[src/rtl/alu_pkg.sv]
// Shared definitions for the digit-serial ALU: ctrl encoding, FSM states and sizing helpers.
package alu_pkg;

    localparam logic [2:0] ALU_PASS_B   = 3'b000;
    localparam logic [2:0] ALU_ADD      = 3'b010;
    localparam logic [2:0] ALU_SUBTRACT = 3'b011;
    localparam logic [2:0] ALU_AND      = 3'b100;
    localparam logic [2:0] ALU_OR       = 3'b101;
    localparam logic [2:0] ALU_XOR      = 3'b110;

    typedef enum logic [1:0] {
        IDLE = 2'd0,
        RUN  = 2'd1,
        DONE = 2'd2
    } state_t;

    function automatic int nslice(input int width, input int slice);
        return width / slice;
    endfunction

    function automatic int cnt_width(input int n);
        return (n > 1) ? $clog2(n) : 1;
    endfunction

endpackage

[src/rtl/alu_digit.sv]
// One SLICE-bit digit of the ALU; subtract is A + ~B + cin, logic ops use raw B.
module alu_digit
    import alu_pkg::*;
#(
    parameter int SLICE = 8
) (
    input  logic [SLICE-1:0] a,
    input  logic [SLICE-1:0] b,
    input  logic             cin,
    input  logic [2:0]       ctrl,
    output logic [SLICE-1:0] out,
    output logic             cout,
    output logic             cmsb
);

    logic [SLICE-1:0] w_b_add;
    logic [SLICE:0]   w_sum;

    assign w_b_add = b ^ {SLICE{ctrl[0]}};
    assign w_sum   = {1'b0, a} + {1'b0, w_b_add} + {{SLICE{1'b0}}, cin};
    assign cout    = w_sum[SLICE];
    // Recover the carry into the MSB from the MSB sum bit and its operands.
    assign cmsb    = a[SLICE-1] ^ w_b_add[SLICE-1] ^ w_sum[SLICE-1];

    always_comb begin
        out = '0;
        case (ctrl)
            ALU_PASS_B:   out = b;
            ALU_ADD:      out = w_sum[SLICE-1:0];
            ALU_SUBTRACT: out = w_sum[SLICE-1:0];
            ALU_AND:      out = a & b;
            ALU_OR:       out = a | b;
            ALU_XOR:      out = a ^ b;
            default:      out = '0;
        endcase
    end

endmodule

[src/rtl/alu_sliced.sv]
// Digit-serial WIDTH-bit ALU, LS digit first, with registered carry and valid/ready handshake.
// States: IDLE accept operands | RUN one digit per clock | DONE hold result until out_ready.
module alu_sliced
    import alu_pkg::*;
#(
    parameter int WIDTH = 64,
    parameter int SLICE = 8
) (
    input  logic             clk,
    input  logic             reset,
    input  logic             in_valid,
    output logic             in_ready,
    input  logic [WIDTH-1:0] A,
    input  logic [WIDTH-1:0] B,
    input  logic [2:0]       ctrl,
    output logic             out_valid,
    input  logic             out_ready,
    output logic [WIDTH-1:0] result,
    output logic             negative,
    output logic             zero,
    output logic             overflow,
    output logic             carry_out
);

    localparam int NSLICE = nslice(WIDTH, SLICE);
    localparam int CW     = cnt_width(NSLICE);

    state_t           r_state;
    state_t           w_next;
    logic [WIDTH-1:0] r_a;
    logic [WIDTH-1:0] r_b;
    logic [WIDTH-1:0] r_result;
    logic [2:0]       r_ctrl;
    logic             r_carry;
    logic             r_zero_acc;
    logic             r_zero;
    logic             r_ovf;
    logic             r_cout;
    logic [CW-1:0]    r_cnt;

    logic [31:0]      w_base;
    logic [SLICE-1:0] w_a_dig;
    logic [SLICE-1:0] w_b_dig;
    logic [SLICE-1:0] w_out;
    logic             w_cout;
    logic             w_cmsb;
    logic             w_last;
    logic             w_accept;
    logic             w_arith;
    logic             w_dig_zero;

    assign w_base     = 32'(r_cnt) * 32'(SLICE);
    assign w_a_dig    = r_a[w_base +: SLICE];
    assign w_b_dig    = r_b[w_base +: SLICE];
    assign w_last     = (r_cnt == CW'(NSLICE - 1));
    assign w_accept   = in_valid & in_ready;
    assign w_arith    = (r_ctrl == ALU_ADD) || (r_ctrl == ALU_SUBTRACT);
    assign w_dig_zero = (w_out == '0);

    alu_digit #(.SLICE(SLICE)) u_digit (
        .a    (w_a_dig),
        .b    (w_b_dig),
        .cin  (r_carry),
        .ctrl (r_ctrl),
        .out  (w_out),
        .cout (w_cout),
        .cmsb (w_cmsb)
    );

    always_ff @(posedge clk or posedge reset) begin
        if (reset) begin
            r_state <= IDLE;
        end else begin
            r_state <= w_next;
        end
    end

    always_comb begin
        w_next    = r_state;
        in_ready  = 1'b0;
        out_valid = 1'b0;
        case (r_state)
            IDLE: begin
                in_ready = ~reset;
                if (w_accept) w_next = RUN;
            end
            RUN: begin
                if (w_last) w_next = DONE;
            end
            DONE: begin
                out_valid = 1'b1;
                if (out_ready) w_next = IDLE;
            end
            default: w_next = IDLE;
        endcase
    end

    always_ff @(posedge clk or posedge reset) begin
        if (reset) begin
            r_a        <= '0;
            r_b        <= '0;
            r_ctrl     <= '0;
            r_carry    <= 1'b0;
            r_cnt      <= '0;
            r_zero_acc <= 1'b0;
            r_result   <= '0;
            r_zero     <= 1'b0;
            r_ovf      <= 1'b0;
            r_cout     <= 1'b0;
        end else begin
            case (r_state)
                IDLE: begin
                    if (w_accept) begin
                        r_a        <= A;
                        r_b        <= B;
                        r_ctrl     <= ctrl;
                        r_carry    <= ctrl[0];
                        r_cnt      <= '0;
                        r_zero_acc <= 1'b1;
                    end
                end
                RUN: begin
                    r_result[w_base +: SLICE] <= w_out;
                    r_carry    <= w_cout;
                    r_zero_acc <= r_zero_acc & w_dig_zero;
                    r_cnt      <= r_cnt + CW'(1);
                    if (w_last) begin
                        r_zero <= r_zero_acc & w_dig_zero;
                        r_ovf  <= w_arith & (w_cmsb ^ w_cout);
                        r_cout <= w_arith & w_cout;
                    end
                end
                default: ;
            endcase
        end
    end

    assign result    = r_result;
    assign negative  = r_result[WIDTH-1];
    assign zero      = r_zero;
    assign overflow  = r_ovf;
    assign carry_out = r_cout;

endmodule

[config.mk]
export PLATFORM = ihp-sg13g2
export DESIGN_NAME = alu_sliced
export DESIGN_NICKNAME = d
export VERILOG_FILES = /design/src/rtl/alu_pkg.sv /design/src/rtl/alu_digit.sv /design/src/rtl/alu_sliced.sv
export SDC_FILE = /design/constraint.sdc
export NUM_CORES = 1
export LEC_CHECK = 0
export BUFFER_PORTS_ARGS = -buffer_cell sg13g2_buf_4
export CORE_MARGIN = 20
export CORE_UTILIZATION = 40
export CTS_CLUSTER_DIAMETER = 120
export DETAILED_ROUTE_END_ITERATION = 7
export GPL_TIMING_DRIVEN = 0
export PLACE_DENSITY_LB_ADDON = 0.15
export SLEW_MARGIN = 5
export SYNTH_ARGS = -nofsm -noshare
export SYNTH_HDL_FRONTEND = slang
export SYNTH_SLANG_ARGS = --single-unit
[constraint.sdc]
create_clock -name clk -period 12.95 [get_ports clk]
set_input_delay 1.9425 -clock clk [delete_from_list [all_inputs] [get_ports clk]]
set_output_delay 1.9425 -clock clk [all_outputs]
set_load 0.03 [all_outputs]
After elaboration in Yosys (flattened, before gate mapping)
Cells that the tools add are included.
- ROM bits: 0
- memories: 0
- input bits: 135
- latch bits: 0
- memory bits (writable): 0
- register bits: 205
- output and inout bits: 70
- equal/unequal tests: 11
- shift-type cells: 4
- reduce and logical (&&, ||, !) cells: 10
- div/mod/pow operators: 0
- add/subtract/negate cells: 4
- bitwise operators: 12
- multiplexer cells: 14
- order comparisons: 0
- $mul: 0
- operator list (kind ; number):
    $shiftx 64x7->8 ; 2
    $bwmux 64 ; 1
    $shift 8x34->64 const A ; 1
    $shiftx 8x34->64 ; 1
    $pmux 8 s5 ; 1
    $neg 6->34 ; 1
    $xor 8x8->8 ; 2
    $eq 3x3->1 const B ; 4
    $add 8x8->9 ; 1
    $add 9x1->9 ; 1
    $and 8x8->8 ; 1
    $logic_not 8->1 ; 1
    $or 8x8->8 ; 1
    $eq 3x2->1 const B ; 2
    $mux 2 ; 3
    $ne 2x2->1 const B ; 3
    $pmux 2 s3 ; 1
    $pmux 3 s2 ; 1
    $reduce_and 2->1 ; 3
    $and 1x1->1 ; 4
    $mux 1 ; 4
    $pmux 1 s2 ; 2
    $add 3x1->3 const B ; 1
    $logic_not 3->1 ; 1
    other kinds (10) ; 12

Longest topological paths before layout
- word-level depth: 8
- mapped depth: 18
- gate-level depth less buffers: 12

Modules after synthesis
From an unflattened synthesis, not the netlist that was laid out.
- cells, all modules: 881
- area, all modules: 19094.3 µm²
- modules (own cells, without submodules) (module ; times used ; cells an instance ; sequential area each (µm²) ; area an instance (µm²)):
    alu_sliced ; 1 ; 632 ; 10042.7 ; 16510.9
    alu_digit ; 1 ; 249 ; 0.0 ; 2583.4

Worst setup path before layout
Ideal clock, no wire load.
- path kind: input to output
- start: input reset
- end: output in_ready
- slack: 8.709 ns
- stages on the path: 1
- buffers on the path: 0
- arrival time: 2.299 ns
- path through: nor3_1
- longest elaborated chain between the ends: 2
- ends and longest elaborated chain (what ; line ; RTL):
    from (decl) ; alu_sliced.sv:10 ; input logic reset,
    $not 1->1 ; alu_sliced.sv:84 ; in_ready = ~reset;
    $mux 1 ; alu_sliced.sv:82 ; case (r_state)
    to (decl) ; alu_sliced.sv:12 ; output logic in_ready,
Every way passes these cells.

Final worst setup path
Same ends and word-level chain as after synthesis.

==> impl_metrics.py <==
metrics = {
    "sta": {
        "rsz0062_at_grt": "no",
        "holdWs_ps": 282,
        "drv_fanout": 0,
        "min_period_over_period_pct": 33.1,
        "worst_pin_slew_ps": 614,
        "final-setup-viol-count": 0,
        "slew_headroom_pct": 75.5,
        "drv_slew": 0,
        "post-route-min-period_ps": 4280,
        "hold_viol": 0,
        "fmax_mhz": 233,
        "clock_skew_ps": 18.5,
        "final.setup.tns_ps": 0,
    },
    "worst_setup_path": {
        "critPathCaptureType": "output pin",
        "crit_top_cell": "buf_4",
        "required_ps": 11010,
        "critPathMaxStageDelay_ps": 180,
        "r2r_start": "r_cnt[1]",
        "startpoint": "reset",
        "path_max_fanout": 3,
        "rrSetupSlack_ps": 8830,
        "crit_path_end": "in_ready",
        "r2r_end": "zero",
        "ff2ff_path_depth": 20,
        "cp_data_arrival_time_ps": 2340,
        "critPathLaunchType": "input port",
        "worstSetupPathType": "in -> out",
        "critical_path.cell_chain": "buf_4, nor3_1, buf_4",
        "cpMaxStageDelayCell": "buf_4",
    },
    "clock_network": {
        "cts_resized": 0,
        "numCtsBuffers": 32,
        "clk_path_buf_depth": 3,
        "cts_setup_buffers": 0,
        "holdBufCountCts": 0,
        "cts_tree": "built",
        "clock_latency_ps": 320,
        "root_buffer": "buf_8",
        "cts_max_level": 2,
        "clkSinkCount": 205,
        "clk_pin_slew_ps": 30,
    },
    "synthesis": {
        "avgSynthCellArea_sq_um": 21.3,
        "synthTopCellsByCount": "dfrbpq_1, mux2_1, o21ai_1, nand2_1, buf_1",
        "yosys_warnings": 1,
        "yosysTopAreaCellShare_pct": 52.8,
        "syn_inst": 893,
        "yosys-top-cells-area": "dfrbpq_1, mux2_1, mux4_1, o21ai_1, nand2_1",
        "synth.cell_area_sq_um": 19000,
        "yosysSeqAreaShare_pct": 52.8,
        "yosys.cell_types.count": 38,
        "ys_ff_latch": 205,
        "yosys.area.top_type": "dfrbpq_1",
        "synthFlopType": "dfrbpq_1",
        "syn_nets": 1028,
        "synth_most_common_cell": "dfrbpq_1",
    },
    "die": {
        "start_util_pct": 41.3,
        "die_area_sq_um": 66600,
        "taps": 0,
        "row_count": 56,
        "core-area_sq_um": 46000,
        "io_pins": 205,
        "fp.dieH_microns": 258,
        "fp.dieW_microns": 258,
    },
    "detailed_routing": {
        "firstDrtPassIters": 4,
        "dr_wl_metal3_microns": 22000,
        "drt-initial-drc-count": 421,
        "wl_metal4_microns": 1220,
        "ant_nets": 0,
        "wire_per_inst_microns": 38.8,
        "wl_metal2_microns": 24200,
        "routed_wl_microns": 47400,
        "via_per_inst": 6.43,
        "drc": 0,
        "vias": 7854,
    },
    "placed_design": {
        "place_congestion": 0.547,
        "dp_hpwl_microns": 37800,
        "dp_cells": 1185,
        "portBuffers": 204,
    },
    "finish": {
        "syn_to_final_growth_pct": 26.5,
        "nNetsFinal": 1354,
        "fillers": 2422,
        "post-route-util_pct": 52.3,
        "antenna_cells": 0,
        "drive_gt1_share_pct": 23.5,
        "fin_cells": 1221,
    },
    "min_path": {
        "hp-class": "reg -> reg",
    },
    "global_route": {
        "grt_pass1_wl_microns": 68100,
        "antenna_found_initial": 0,
        "first_global_vias": 8439,
        "grt_usage_pct": 9.29,
        "grt_max_degree": 9,
        "grt_overflow_total": 0,
    },
    "run_status": {
        "status": "complete, no violations",
    },
    "flow_run": {
        "maxCapViolCount": 0,
    },
}
worst min path at each step:
stage / endpoint / startpoint / depth (start not counted) / slack, ps
after floorplan: r_b[42] / r_b[42] / 2 / 280
after CTS: result[1] / result[1] / 2 / 290
after detailed placement: result[1] / result[1] / 2 / 280
after global routing: carry_out / carry_out / 2 / 300
final: result[1] / result[1] / 2 / 280
after global placement: result[1] / result[1] / 2 / 270
cells in the final DEF (no fill, tap or decap), types with 18 or more instances in the layout:
master and count:
a21oi_1 40, and2_1 18, buf_1 132, buf_16 32, buf_4 217, dfrbpq_1 205, inv_1 24, mux2_1 185
mux4_1 28, nand2_1 57, nand3_1 20, nor2_1 43, o21ai_1 67
routing by layer:
layer   global-route usage [%]  up-vias  part of all wire [%]
Metal1                       -     4029                     -
Metal2                    22.3     3652                    51
Metal3                    15.4      173                    46
Metal4                   0.170        0                   2.6
Metal5                       0        -                     0
state kept, by name (all words and copies together), names as in the netlist, 2 cells and up:
name and cells:
result 64, r_state 2, r_ctrl 3, r_b 64, r_a 64, r_cnt 3
kinds of logic (layout without fill, tap and decap cells):
group,after synthesis,count (layout),synth area share (%)
simple gates,230,230,10.8
mux,214,214,23.4
flops,205,205,52.8
compound gates,134,134,6.88
buf+inv,100,428,5.38
xor+xnor,10,10,0.763
metrics by stage:
step	instance area, sq um	worst slack [ps]
6_report	24100	8670
2_1_floorplan	19000	7330
3_5_place_dp	22600	8660
5_1_grt	24100	8470
3_3_place_gp	22000	5840
4_1_cts	24100	8660
worst max-delay path, delay by kind of cell:
kind | cells | cell delay, ps
buffers and inverters | 2 | 240
and+or+nand+nor | 1 | 160
final cells by class:
type	instances	area [sq um]	share of cell area (%)
Inverter	24	132	0.550
Clock buffer	34	1430	5.95
Timing Repair Buffer	292	3600	15.0
Clock inverter	2	16.3	0.0678
Multi-Input combinational cell	588	7960	33.1
Buffer	76	891	3.70
Sequential cell	205	10000	41.7
Power is left out: the tool's default activity adds up to more than one toggle a clock period on the data nets, which glitch-free logic cannot reach.
